### src/rtl/dsp_cfg_mgmt_arbiter.sv
`default_nettype none
// ============================================================================
// Module      : dsp_cfg_mgmt_arbiter
// Description : Round-robin arbiter and access sequencer for the DSP
//               configuration management port. Requester 0 is the routed
//               CFG-request path, requester 1 is the local header poller.
//               Each access is issued, held until done (or timed out),
//               and answered with a one-cycle done pulse.
// Revision    : 1.0 - initial release
// ============================================================================
module dsp_cfg_mgmt_arbiter #(
    parameter int unsigned TIMEOUT_CYCLES = 1023
) (
    input  logic        dsp_user_clk,
    input  logic        sys_reset_n,
    input  logic        r0_req,
    input  logic        r0_write,
    input  logic [9:0]  r0_addr,
    input  logic [15:0] r0_function_number,
    input  logic [31:0] r0_write_data,
    input  logic [3:0]  r0_byte_enable,
    input  logic        r1_req,
    input  logic        r1_write,
    input  logic [9:0]  r1_addr,
    input  logic [15:0] r1_function_number,
    input  logic [31:0] r1_write_data,
    input  logic [3:0]  r1_byte_enable,
    output logic        r0_done,
    output logic        r1_done,
    output logic        rsp_err,
    output logic [31:0] rsp_read_data,
    output logic        busy,
    output logic        grant_id,
    output logic [9:0]  cfg_mgmt_addr,
    output logic [15:0] cfg_mgmt_function_number,
    output logic [31:0] cfg_mgmt_write_data,
    output logic [3:0]  cfg_mgmt_byte_enable,
    output logic        cfg_mgmt_write,
    output logic        cfg_mgmt_read,
    output logic        cfg_mgmt_debug_access,
    input  logic [31:0] cfg_mgmt_read_data,
    input  logic        cfg_mgmt_read_write_done
);

    localparam int unsigned CNT_W      = (TIMEOUT_CYCLES <= 1) ? 1 : $clog2(TIMEOUT_CYCLES + 1);
    localparam bit          TIMEOUT_EN = (TIMEOUT_CYCLES != 0);
    // Last ACTIVE cycle index before a forced completion (unused when disabled).
    localparam logic [CNT_W-1:0] CNT_LAST = CNT_W'((TIMEOUT_CYCLES == 0) ? 0 : TIMEOUT_CYCLES - 1);

    typedef enum logic [1:0] {
        ST_IDLE     = 2'd0,
        ST_ACTIVE   = 2'd1,
        ST_COMPLETE = 2'd2
    } state_t;

    state_t             state_q, state_d;
    logic               last_grant_q, last_grant_d;
    logic               grant_id_q, grant_id_d;
    logic [CNT_W-1:0]   cnt_q, cnt_d;
    logic               wr_q, wr_d;
    logic [9:0]         addr_q, addr_d;
    logic [15:0]        fn_q, fn_d;
    logic [31:0]        wdata_q, wdata_d;
    logic [3:0]         be_q, be_d;
    logic               rsp_err_q, rsp_err_d;
    logic [31:0]        rsp_data_q, rsp_data_d;
    logic               grant_sel;
    logic               active;

    // Next-state logic: arbitration in IDLE, done/timeout handling in ACTIVE.
    always_comb begin
        state_d      = state_q;
        last_grant_d = last_grant_q;
        grant_id_d   = grant_id_q;
        cnt_d        = cnt_q;
        wr_d         = wr_q;
        addr_d       = addr_q;
        fn_d         = fn_q;
        wdata_d      = wdata_q;
        be_d         = be_q;
        rsp_err_d    = rsp_err_q;
        rsp_data_d   = rsp_data_q;
        // Contention goes to whoever did not win last; otherwise the lone requester.
        grant_sel    = (r0_req && r1_req) ? ~last_grant_q : r1_req;

        case (state_q)
            ST_IDLE: begin
                if (r0_req || r1_req) begin
                    grant_id_d   = grant_sel;
                    last_grant_d = grant_sel;
                    cnt_d        = '0;
                    wr_d         = grant_sel ? r1_write           : r0_write;
                    addr_d       = grant_sel ? r1_addr            : r0_addr;
                    fn_d         = grant_sel ? r1_function_number : r0_function_number;
                    wdata_d      = grant_sel ? r1_write_data      : r0_write_data;
                    be_d         = grant_sel ? r1_byte_enable     : r0_byte_enable;
                    state_d      = ST_ACTIVE;
                end
            end
            ST_ACTIVE: begin
                // A real completion beats a timeout landing in the same cycle.
                if (cfg_mgmt_read_write_done) begin
                    rsp_err_d  = 1'b0;
                    rsp_data_d = wr_q ? 32'h0 : cfg_mgmt_read_data;
                    state_d    = ST_COMPLETE;
                end else if (TIMEOUT_EN && (cnt_q == CNT_LAST)) begin
                    rsp_err_d  = 1'b1;
                    rsp_data_d = 32'hFFFF_FFFF;
                    state_d    = ST_COMPLETE;
                end else begin
                    cnt_d = cnt_q + CNT_W'(1);
                end
            end
            ST_COMPLETE: begin
                state_d = ST_IDLE;
            end
            default: begin
                state_d = ST_IDLE;
            end
        endcase
    end

    // State and datapath registers; last_grant resets to 1 so r0 wins first.
    always_ff @(posedge dsp_user_clk) begin
        if (!sys_reset_n) begin
            state_q      <= ST_IDLE;
            last_grant_q <= 1'b1;
            grant_id_q   <= 1'b0;
            cnt_q        <= '0;
            wr_q         <= 1'b0;
            addr_q       <= '0;
            fn_q         <= '0;
            wdata_q      <= '0;
            be_q         <= '0;
            rsp_err_q    <= 1'b0;
            rsp_data_q   <= '0;
        end else begin
            state_q      <= state_d;
            last_grant_q <= last_grant_d;
            grant_id_q   <= grant_id_d;
            cnt_q        <= cnt_d;
            wr_q         <= wr_d;
            addr_q       <= addr_d;
            fn_q         <= fn_d;
            wdata_q      <= wdata_d;
            be_q         <= be_d;
            rsp_err_q    <= rsp_err_d;
            rsp_data_q   <= rsp_data_d;
        end
    end

    // Command fields are only visible to the DSP while the access is in flight.
    assign active                   = (state_q == ST_ACTIVE);
    assign cfg_mgmt_write           = active & wr_q;
    assign cfg_mgmt_read            = active & ~wr_q;
    assign cfg_mgmt_addr            = active ? addr_q  : 10'h0;
    assign cfg_mgmt_function_number = active ? fn_q    : 16'h0;
    assign cfg_mgmt_write_data      = active ? wdata_q : 32'h0;
    assign cfg_mgmt_byte_enable     = active ? be_q    : 4'h0;
    assign cfg_mgmt_debug_access    = 1'b0;

    assign r0_done       = (state_q == ST_COMPLETE) & ~grant_id_q;
    assign r1_done       = (state_q == ST_COMPLETE) &  grant_id_q;
    assign rsp_err       = rsp_err_q;
    assign rsp_read_data = rsp_data_q;
    assign busy          = (state_q != ST_IDLE);
    assign grant_id      = grant_id_q;

endmodule
`default_nettype wire

### config.mk
export PLATFORM = ihp-sg13g2
export DESIGN_NAME = dsp_cfg_mgmt_arbiter
export DESIGN_NICKNAME = d
export VERILOG_FILES = /design/src/rtl/dsp_cfg_mgmt_arbiter.sv
export SDC_FILE = /design/constraint.sdc
export NUM_CORES = 1
export LEC_CHECK = 0
export BUFFER_PORTS_ARGS = -buffer_cell sg13g2_buf_2
export CAP_MARGIN = 30
export CORE_ASPECT_RATIO = 1.5
export CORE_MARGIN = 25
export CORE_UTILIZATION = 35
export CTS_BUF_LIST = sg13g2_buf_8
export DETAILED_ROUTE_END_ITERATION = 10
export GPL_TIMING_DRIVEN = 0
export PLACE_DENSITY = 0.69
export SETUP_SLACK_MARGIN = 0.15
export SLEW_MARGIN = 20
export SYNTH_ARGS = -nofsm -noshare
export SYNTH_HDL_FRONTEND = slang
export SYNTH_SLANG_ARGS = --single-unit
export TNS_END_PERCENT = 20
### constraint.sdc
create_clock -name dsp_user_clk -period 1.4 [get_ports dsp_user_clk]
set_input_delay 0.35 -clock dsp_user_clk [delete_from_list [all_inputs] [get_ports dsp_user_clk]]
set_output_delay 0.35 -clock dsp_user_clk [all_outputs]
set_load 0.01 [all_outputs]
### Yosys cells after proc, flatten, opt, wreduce, memory -nomap -nowiden

Cells that the tools add are included.
W data, S select, Z words.

| word-level totals | value |
|---|---|
| input port bits | 163 |
| register bits | 110 |
| output and inout port bits | 102 |
| logic and storage cells | 59 |

| operators by class | value |
|---|---|
| muxes and demuxes | 23 |
| $add $sub $neg | 1 |
| bitwise gates (word level) | 7 |
| reduce and logical (&&, ||, !) cells | 10 |
| equal/unequal tests | 7 |

Operators by type and width:

| kind | count |
|---|---|
| $mux W32 | 5 |
| $mux W10 | 5 |
| $mux W16 | 2 |
| $pmux W10 S2 | 1 |
| $add A10 B1 Y10 const B | 1 |
| $eq A10 B10 Y1 const B | 1 |
| $mux W4 | 2 |
| $mux W2 | 3 |
| $ne A2 B2 Y1 const B | 3 |
| $reduce_and A2 Y1 | 3 |
| $reduce_bool A2 Y1 | 3 |
| $and A1 B1 Y1 | 4 |
| $mux W1 | 4 |
| $pmux W2 S2 | 1 |
| $reduce_and A4 Y1 | 1 |
| $ne A3 B2 Y1 const B | 1 |
| $not A1 Y1 | 3 |
| $eq A2 B1 Y1 const B | 1 |
| $eq A2 B2 Y1 const B | 1 |
| $logic_not A2 Y1 | 1 |
| $logic_and A1 B1 Y1 | 1 |
| $logic_or A1 B1 Y1 | 1 |

### Depth between registers and ports, before layout

Gate-level depths: netlist of the first run.

| logic depth | value |
|---|---|
| word-level depth | 4 |
| gate-level depth with buffers | 7 |
| depth with buffers taken out | 5 |

### Least setup slack after synthesis of the first run

No wires, ideal clock.

| timing path | value |
|---|---|
| kind | input to register |
| start point | in r1_req |
| end point | reg wdata_q[9] |
| setup time | 124 ps |
| data required time | 1,276 ps |
| arrival time | 1,086 ps |
| path buffers | 2 |
| path slack | 190 ps |
| stages | 7 |
| path through | inv_1 > a21oi_1 > buf_2 > buf_1 > mux2_1 > o21ai_1 > nor2_1 |

| between the ends | value |
|---|---|
| longest elaborated chain between the ends | 3 |
| elaborated cells between the ends (all ways) | 5 |
| classes of those cells | 2 x mux; 3 x reduce/logical |

Ends and longest elaborated chain:

| element | line | text |
|---|---|---|
| start: declaration | 22 | `input logic r1_req,` |
| $logic_and A1 B1 Y1 | 84 | `grant_sel = (r0_req && r1_req) ? ~last_grant_q : r1_req;` |
| $mux W1 | 84 |  |
| $mux W32 | 95 | `wdata_d = grant_sel ? r1_write_data : r0_write_data;` |
| end signal: assignment | 145 | `wdata_q <= wdata_d;` |
| end: declaration | 63 | `logic [31:0] wdata_q, wdata_d;` |

Parallel ways exist; a longest one is shown, timed or not.
A chain may end at the register's enable or synchronous reset.

### Final worst setup path of the first run

| timing path | value |
|---|---|
| start point | reg state_q[0] |
| end point | out cfg_mgmt_write_data[17] |

| between the ends | value |
|---|---|
| longest elaborated chain between the ends | 2 |

Ends and longest elaborated chain:

| element | line | text |
|---|---|---|
| start: declaration | 56 | `state_t state_q, state_d;` |
| start signal: assignment | 138 | `state_q <= state_d;` |
| $eq A2 B1 Y1 | 153 | `assign active = (state_q == ST_ACTIVE);` |
| $mux W32 | 158 | `assign cfg_mgmt_write_data = active ? wdata_q : 32'h0;` |
| end: declaration | 36 | `output logic [31:0] cfg_mgmt_write_data,` |

No other way between the ends.

==> flow_metrics.py, run 1 <==
metrics = {
    "run_status": {
        "status": "finished, violations left",
        "violations": "max-fanout violations, negative setup slack",
    },
    "critical_path": {
        "required_ps": 1050,
        "arrival_ps": 1100,
        "worstPathMaxFanout": 8,
        "crit_type": "reg -> out",
        "worst_setup_path_start_kind": "flip-flop",
        "worst_setup_path_end_kind": "output port",
    },
    "synthesis": {
        "ys_seq_area_frac": 0.501,
        "synthFlopType": "dfrbpq_1",
        "yosysTopAreaCell": "dfrbpq_1",
        "ys_types": 29,
        "ys_warn_count": 1,
        "synthTopCellsByArea": "dfrbpq_1 50%, mux2_1 11%, o21ai_1 6.3%",
        "synth_most_common_cell": "dfrbpq_1",
        "syn_inst": 663,
        "ys_ff_latch": 110,
        "yosys-top-cells-count": "110 x dfrbpq_1, 75 x o21ai_1, 74 x nor2_1",
        "syn_area_per_cell_sq_um": 16.2,
        "synth.top_cell.area_share": 0.501,
        "syn_area_sq_um": 10800,
    },
    "power": {
        "internal-power_mw": 6.26,
        "clkPwrFrac": 0.215,
        "leakagePower_nw": 1010,
        "p_seq_frac": 0.596,
        "p_sw_mw": 1.51,
        "switching_share": 0.194,
        "p_per_area_nw_per_um2": 491,
        "comb_power_share": 0.189,
        "irDropWorstVdd_mv": 4.84,
    },
    "place": {
        "gp_congestion": 0.599,
        "numPortBuffers": 263,
        "dp_hpwl_um": 26000,
    },
    "drt": {
        "wl_metal3_um": 13500,
        "drc": 0,
        "vias_per_cell": 5.06,
        "metal4_length_um": 459,
        "routedWlPerCell_um": 28.2,
        "postRouteAntennaNets": 0,
        "vias": 5621,
        "wl_um": 31300,
        "wl_metal2_um": 17300,
        "first_pass_iters": 4,
        "top_layer_used": "Metal5",
        "drt_iter0_markers": 311,
    },
    "sta": {
        "final.setup.worst_slack_ps": -54.6,
        "setup_viol": 43,
        "tightest_slew_ps": 232,
        "hold_slack_ps": 292,
        "rsz0062_at_grt": "yes",
        "max_freq_mhz": 687,
        "finalClockSkew_ps": 10.9,
        "tns_ps": -1470,
        "finalHoldViolCount": 0,
        "drv_fanout": 1,
        "period_minus_slack_ps": 1450,
        "maxSlewViolCount": 0,
        "maxSlewHeadroom": 0.907,
        "fin_crit_sh": 1.04,
    },
    "clock_network": {
        "cts_sinks": 110,
        "h-tree-depth": 4,
        "cts_tree": "built",
        "clkLatencyLatePin_ps": 240,
        "cts_buffer_depth": 2,
        "cts_buffers": 17,
        "clk_pin_slew_worst_paths_ps": 30,
        "root_buffer": "buf_8",
    },
    "grt": {
        "grt_first_pass_wirelength_um": 44800,
        "grt_pass1_vias": 6040,
        "grt_antenna_before_repair": 0,
        "grt-ovfl-total": 0,
        "grt_max_degree": 17,
        "grtUsageTotal": 0.0812,
    },
    "cells_and_area": {
        "nNetsFinal": 1273,
        "drive_gt1_frac": 0.346,
        "area_growth_pct": 47.0,
        "diodes": 0,
    },
    "die": {
        "tap_cells": 0,
        "fp.dieH_um": 265,
        "ioPinCount": 265,
        "coreArea_sq_um": 30200,
        "start_util": 0.357,
        "dieWidth_um": 193,
        "rows": 56,
        "fp.dieArea_sq_um": 51200,
    },
    "run": {
        "cap_violations": 0,
    },
    "worst_hold_path": {
        "hold_class": "in -> reg",
    },
}
[stage by stage]
step / area, sq um / setup WS [ps] / instances / power [mW] / utilization
after floorplan: 11600 / 190 / 772 / 5.34 / -
after global placement: 13900 / -211 / 1035 / 5.78 / 0.462
after detailed placement: 14300 / -540 / 1081 / 5.87 / 0.473
after CTS: 15200 / -96.0 / 1107 / 7.69 / 0.505
after global routing: 15800 / -144 / 1110 / 8.08 / 0.524
final: 15800 / -54.6 / 1110 / 7.77 / 0.524
[kinds of logic after synthesis]
logic type	count (synthesis)	synth area share
and+or+nand+nor	333	0.264
DFF	110	0.501
AOI/OAI and AO/OA	93	0.0792
muxes	64	0.108
buffers and inverters	61	0.0465
other	2	0.00135
[cell type report]
type / count / area (sq um)
Sequential cell: 110 / 5400
Clock inverter: 2 / 10.9
Clock buffer: 17 / 401
Inverter: 10 / 54.4
Timing Repair Buffer: 319 / 3510
Multi-Input combinational cell: 490 / 4910
Buffer: 51 / 735
Tie cell: 111 / 806
Fill cell: 1777 / 14400
[registers in the layout, indices dropped and copies added (netlist names)]
register,cells
last_grant_q,1
wdata_q,32
state_q,2
wr_q,1
rsp_err,1
rsp_read_data,32
cnt_q,10
grant_id,1
fn_q,16
addr_q,10
be_q,4
[placed cells by master, fill, tap and decap left out, types with 3 or more instances in the layout]
master	Yosys	routed
buf_2	11	275
tiehi	1	110
dfrbpq_1	110	105
o21ai_1	75	75
nor2_1	74	73
and2_1	70	69
nand2b_1	64	64
mux2_1	64	64
nand2_1	58	50
buf_8	3	46
buf_1	36	36
nand3_1	35	35
buf_4	1	18
nand2_2	10	18
a21oi_1	15	13
inv_1	10	12
buf_16	0	12
dfrbpq_2	0	5
nand4_1	4	4
nor2b_1	5	4
nor2_2	2	3
nor3_1	3	3
a21oi_2	1	3
[metal layers]
layer	GRT usage	vias to the layer above
Metal5	0	-
Metal4	0.00139	2
Metal3	0.124	64
Metal2	0.208	2501
Metal1	-	3054
[power by group through the flow]
stage,Sequential [mW],Combinational (mW),Clock [mW]
floorplan,4.66,0.686,0
global placement,4.66,1.12,0
detailed placement,4.67,1.20,0
CTS,4.63,1.34,1.72
global route,4.64,1.61,1.83
finish,4.63,1.47,1.67
[worst max-delay path, stage by stage (launching register included)]
cell,delay [ps]
dfrbpq_2,190
nor2b_2,120
buf_8,90
buf_16,70
buf_16,70
buf_16,70
buf_16,70
and2_1,100
buf_8,80
[worst paths after layout]
path                                              start                              to  slack, ps  depth (start not counted)
worst max-delay path            state_q[0]$_SDFFE_PN0P_         cfg_mgmt_write_data[17]        -50                          8
worst min-delay path             cfg_mgmt_read_data[29]  rsp_read_data[29]$_SDFFE_PN0P_        290                          3
worst max register to register    cnt_q[6]$_SDFFE_PN0P_   rsp_read_data[5]$_SDFFE_PN0P_         80                          8
worst min register to register     rsp_err$_SDFFE_PN0P_            rsp_err$_SDFFE_PN0P_        300                          2
[what timing repair did]
item,CTS,global route
pin swaps,10,38
cloned,0,0
resized for setup,91,69
hold buffers,0,0
endpoints found under the setup margin,166,150
setup buffers,7,3
(Power assumes the default switching activity.)
==> inputs of run 2 (changes only) <==
Settings changed: SETUP_SLACK_MARGIN 0.15 to default.
==> run 2 against run 1 <==
- the run still ends with max-fanout violations, negative setup slack unresolved
- sequential power about the same
- count of clock-buffer cells in the layout unchanged
- critical path type unchanged
- worst hold slack improved by 4.5 ps
- first-iteration DRC count decreased by 22%
==> flow_metrics.py, run 2 (same netlist as run 1, synthesis figures left out) <==
metrics = {
    "run_status": {
        "status": "finished, violations left",
        "violations": "max-fanout violations, negative setup slack",
    },
    "cells_and_area": {
        "final_common_cell": "buf_2",
        "ff_latch_area_sq_um": 5390,
        "nNetsFinal": 1275,
        "diodes": 0,
        "drive_gt1_frac": 0.324,
        "multiInputGateArea_sq_um": 4880,
        "fillCellCount": 1801,
        "layout_common_cells": "285 x buf_2, 110 x tiehi, 108 x dfrbpq_1, 75 x o21ai_1, 73 x nor2_1",
        "area_growth_pct": 44.2,
    },
    "die": {
        "start_util": 0.357,
        "ioPinCount": 265,
        "rows": 56,
        "coreArea_sq_um": 30200,
        "dieWidth_um": 193,
        "fp.dieArea_sq_um": 51200,
        "tap_cells": 0,
        "fp.dieH_um": 265,
    },
    "sta": {
        "finalHoldViolCount": 0,
        "setup_viol": 27,
        "fin_crit_sh": 1.03,
        "maxSlewHeadroom": 0.902,
        "tightest_slew_ps": 245,
        "finalClockSkew_ps": 10.3,
        "maxSlewViolCount": 0,
        "hold_slack_ps": 297,
        "drv_fanout": 1,
        "period_minus_slack_ps": 1440,
        "final.setup.worst_slack_ps": -35.4,
        "rsz0062_at_grt": "yes",
        "max_freq_mhz": 697,
        "tns_ps": -502,
    },
    "grt": {
        "grt_pass1_vias": 6049,
        "grt_antenna_before_repair": 0,
        "grtUsageTotal": 0.0811,
        "grt-ovfl-total": 0,
        "grt_first_pass_wirelength_um": 44800,
        "grt_max_degree": 17,
    },
    "drt": {
        "vias_per_cell": 5.05,
        "wl_metal3_um": 13500,
        "metal4_length_um": 343,
        "postRouteAntennaNets": 0,
        "drc": 0,
        "first_pass_iters": 5,
        "wl_metal2_um": 17300,
        "vias": 5617,
        "drt_iter0_markers": 244,
        "wl_um": 31100,
        "routedWlPerCell_um": 28.0,
    },
    "power": {
        "irDropWorstVdd_mv": 7.90,
        "p_per_area_nw_per_um2": 496,
        "leakagePower_nw": 1010,
        "power_mw": 7.70,
    },
    "clock_network": {
        "clkLatencyLatePin_ps": 240,
        "cts_tree": "built",
        "cts_buffers": 17,
        "cts_sinks": 110,
        "cts_buffer_depth": 2,
        "h-tree-depth": 4,
        "clk_pin_slew_worst_paths_ps": 30,
        "root_buffer": "buf_8",
    },
    "critical_path": {
        "worstPathMaxFanout": 8,
        "reg2reg_depth": 8,
        "arrival_ps": 1090,
        "worst_setup_path_start_kind": "flip-flop",
        "worst_setup_path_end_kind": "output port",
        "r2r_setup_slack_ps": 80,
        "required_ps": 1050,
        "crit_type": "reg -> out",
    },
    "run": {
        "cap_violations": 0,
    },
    "worst_hold_path": {
        "min_path_cells": 3,
        "hold_class": "in -> reg",
    },
    "place": {
        "numPortBuffers": 263,
        "dp_hpwl_um": 26000,
        "gp_congestion": 0.599,
    },
}
-- run 2: cell type report --
type                       instances  share of cell area
tie                              111              0.0519
timing repair buffer             322               0.217
sequential                       110               0.347
inverter                          10             0.00351
clock buffer                      17              0.0258
multi-input combinational        490               0.314
clock inverter                     2            0.000702
buffer                            50              0.0394
-- run 2: critical path: stages, from the launching register on --
cell,delay [ps]
dfrbpq_2,190
nor2b_2,150
buf_8,110
buf_16,80
buf_16,70
buf_16,70
and2_1,100
buf_8,80
-- run 2: timing repair --
| action | CTS | global route |
|---|---|---|
| setup buffers | 7 | 6 |
| endpoints found under the setup margin | 142 | 146 |
| gates resized for setup | 54 | 45 |
| hold buffers | 0 | 0 |
| pin swaps | 8 | 6 |
| cloned | 0 | 0 |
-- run 2: report_power, final --
part	internal [mW]	switching, mW	total (mW)
clock network	0.891	0.776	1.67
registers	4.56	0.0684	4.63
logic	0.762	0.648	1.41
total	6.21	1.49	7.70
-- run 2: path summary, 6_finish.rpt --
kind | from | end
max | state_q[0]$_SDFFE_PN0P_ | cfg_mgmt_write_data[21]
min | cfg_mgmt_read_data[29] | rsp_read_data[29]$_SDFFE_PN0P_
max reg2reg | cnt_q[6]$_SDFFE_PN0P_ | rsp_read_data[2]$_SDFFE_PN0P_
min reg2reg | rsp_err$_SDFFE_PN0P_ | rsp_err$_SDFFE_PN0P_
-- run 2: per-stage QoR --
step           std cells  setup WS [ps]   util  area (sq um)
2_1_floorplan        772            190      -         11600
4_1_cts             1107          -98.4  0.500         15100
5_1_grt             1112           -123  0.514         15500
6_report            1112          -35.4  0.514         15500
3_5_place_dp        1081           -540  0.473         14300
3_3_place_gp        1035           -211  0.462         13900
-- run 2: layer usage --
layer | GRT usage | vias to the layer above | share of wire
Metal1 | - | 3054 | -
Metal2 | 0.208 | 2510 | 0.56
Metal3 | 0.124 | 53 | 0.43
Metal4 | 0.00139 | 0 | 0.011
Metal5 | 0 | - | 0
==> inputs of run 3 (changes only) <==
Settings changed: REMOVE_ABC_BUFFERS from default to 1.
==> run 3 against run 2 <==
- the run still ends with max-fanout violations, negative setup slack unresolved
- count of clock-buffer cells in the layout stayed put
- via count decreased by 1.8%
- first-iteration DRC count is 31% higher
- largest power group unchanged
- core utilization down 1.6 points
- critical endpoint is now cfg_mgmt_write_data[14]
- die area unchanged
- power fell by 1.6%
- final cell count decreased by 2.3%
- combinational power shrank 9%
- highest routed layer unchanged
- worst hold slack about the same
==> flow_metrics.py, run 3 (same netlist as run 1, synthesis figures left out) <==
metrics = {
    "grt": {
        "grt-ovfl-total": 0,
        "grtUsageTotal": 0.0753,
        "grt_pass1_vias": 5844,
        "grt_first_pass_wirelength_um": 42100,
        "grt_max_degree": 17,
        "grt_antenna_before_repair": 0,
    },
    "cells_and_area": {
        "nNetsFinal": 1249,
        "diodes": 0,
        "fin_util": 0.498,
        "fin_cells": 1086,
        "fin_area_sq_um": 15000,
        "ff_latch_area_sq_um": 5390,
        "final_common_cell": "buf_2",
        "fillCellCount": 1788,
        "drive_gt1_frac": 0.313,
        "area_growth_pct": 39.6,
        "layout_common_cells": "279 x buf_2, 110 x tiehi, 109 x dfrbpq_1, 75 x o21ai_1, 74 x nor2_1",
        "multiInputGateArea_sq_um": 4880,
    },
    "die": {
        "coreArea_sq_um": 30200,
        "tap_cells": 0,
        "fp.dieArea_sq_um": 51200,
        "ioPinCount": 265,
        "rows": 56,
        "start_util": 0.357,
        "fp.dieH_um": 265,
        "dieWidth_um": 193,
    },
    "place": {
        "dp_hpwl_um": 24100,
        "dp_cells": 1061,
        "gp_congestion": 0.599,
        "numPortBuffers": 263,
        "dpl-instance-area_sq_um": 14100,
    },
    "sta": {
        "setup_viol": 2,
        "tightest_slew_ps": 247,
        "max_freq_mhz": 713,
        "maxSlewViolCount": 0,
        "tns_ps": -3.38,
        "fin_crit_sh": 1.00,
        "final.setup.worst_slack_ps": -2.60,
        "period_minus_slack_ps": 1400,
        "maxSlewHeadroom": 0.902,
        "finalHoldViolCount": 0,
        "finalClockSkew_ps": 4.51,
        "drv_fanout": 1,
        "rsz0062_at_grt": "yes",
    },
    "critical_path": {
        "path_cells": "nor2b_2, buf_8, buf_16, buf_16, buf_16, and2_1, buf_2",
        "arrival_ps": 1050,
        "cpMostUsedCell": "buf_16",
        "crit_path_top_delay_cell": "dfrbpq_2",
        "cpPeakStageDelay_ps": 190,
        "worstPathMaxFanout": 8,
        "crit_type": "reg -> out",
        "worst_setup_path_start_kind": "flip-flop",
        "worst_setup_path_end_kind": "output port",
        "required_ps": 1050,
    },
    "clock_network": {
        "clkLatencyLatePin_ps": 230,
        "cts_sinks": 110,
        "h-tree-depth": 4,
        "cts_tree": "built",
        "root_buffer": "buf_8",
        "cts_buffer_depth": 2,
        "clk_pin_slew_worst_paths_ps": 40,
        "cts_buffers": 17,
    },
    "drt": {
        "vias": 5517,
        "top_layer_used": "Metal4",
        "wl_um": 29200,
        "postRouteAntennaNets": 0,
        "wl_metal3_um": 12700,
        "drt_iter0_markers": 320,
        "first_pass_iters": 4,
        "routedWlPerCell_um": 26.9,
        "wl_metal2_um": 16100,
        "drc": 0,
        "vias_per_cell": 5.08,
        "metal4_length_um": 319,
    },
    "run": {
        "cap_violations": 0,
    },
    "power": {
        "comb_power_share": 0.170,
        "leakagePower_nw": 1040,
        "switching_share": 0.191,
        "power_mw": 7.58,
        "internal-power_mw": 6.13,
        "p_sw_mw": 1.45,
        "clkPwrFrac": 0.220,
        "irDropWorstVdd_mv": 10.4,
        "p_seq_frac": 0.611,
        "p_per_area_nw_per_um2": 504,
    },
    "run_status": {
        "violations": "max-fanout violations, negative setup slack",
        "status": "finished, violations left",
    },
    "worst_hold_path": {
        "hold_class": "in -> reg",
    },
}
## run 3: stage by stage
step           setup slack (ps)  hold WS, ps
3_3_place_gp              -2980          273
2_1_floorplan             -1620          284
6_report                  -2.60          297
3_5_place_dp               -638          302
4_1_cts                    -102          273
5_1_grt                   -88.0          266
## run 3: power groups by stage
stage / Sequential (mW) / Combinational [mW] / Clock [mW]
after floorplan: 4.66 / 0.750 / 0
after global placement: 4.66 / 1.23 / 0
after detailed placement: 4.67 / 1.14 / 0
after CTS: 4.63 / 1.26 / 1.73
after global routing: 4.64 / 1.42 / 1.83
final: 4.63 / 1.29 / 1.66
## run 3: routing by layer
layer | vias up | global-route usage
Metal1 | 2994 | -
Metal2 | 2472 | 0.193
Metal3 | 51 | 0.116
Metal4 | 0 | 0
Metal5 | - | 0
## run 3: critical path, delay by kind of cell (launching register included)
kind,cells,cell delay (ps)
buffers and inverters,5,400
and+or+nand+nor,2,220
DFF,1,190
## run 3: area by class of cell
type | count | share of cell area
clock buffers | 17 | 0.0267
clock inverters | 2 | 0.000724
inverters | 10 | 0.00374
multi-input cells | 490 | 0.324
flip-flops and latches | 110 | 0.359
tie cells | 111 | 0.0536
repair buffers | 346 | 0.232
## run 3: repair_timing
action,in CTS,in global routing
setup endpoints to repair,125,121
hold buffers,0,0
pin swaps,5,5
setup buffers,6,3
resized for setup,64,21
## run 3: worst paths after layout
check | start | end | slack (ps) | cells past startpoint
hold / removal | cfg_mgmt_read_data[6] | rsp_read_data[6]$_SDFFE_PN0P_ | 300 | 3
setup reg to reg | cnt_q[5]$_SDFFE_PN0P_ | rsp_read_data[12]$_SDFFE_PN0P_ | 70 | 7
setup / recovery | state_q[0]$_SDFFE_PN0P_ | cfg_mgmt_write_data[14] | -3 | 7
hold reg to reg | rsp_err$_SDFFE_PN0P_ | rsp_err$_SDFFE_PN0P_ | 300 | 2
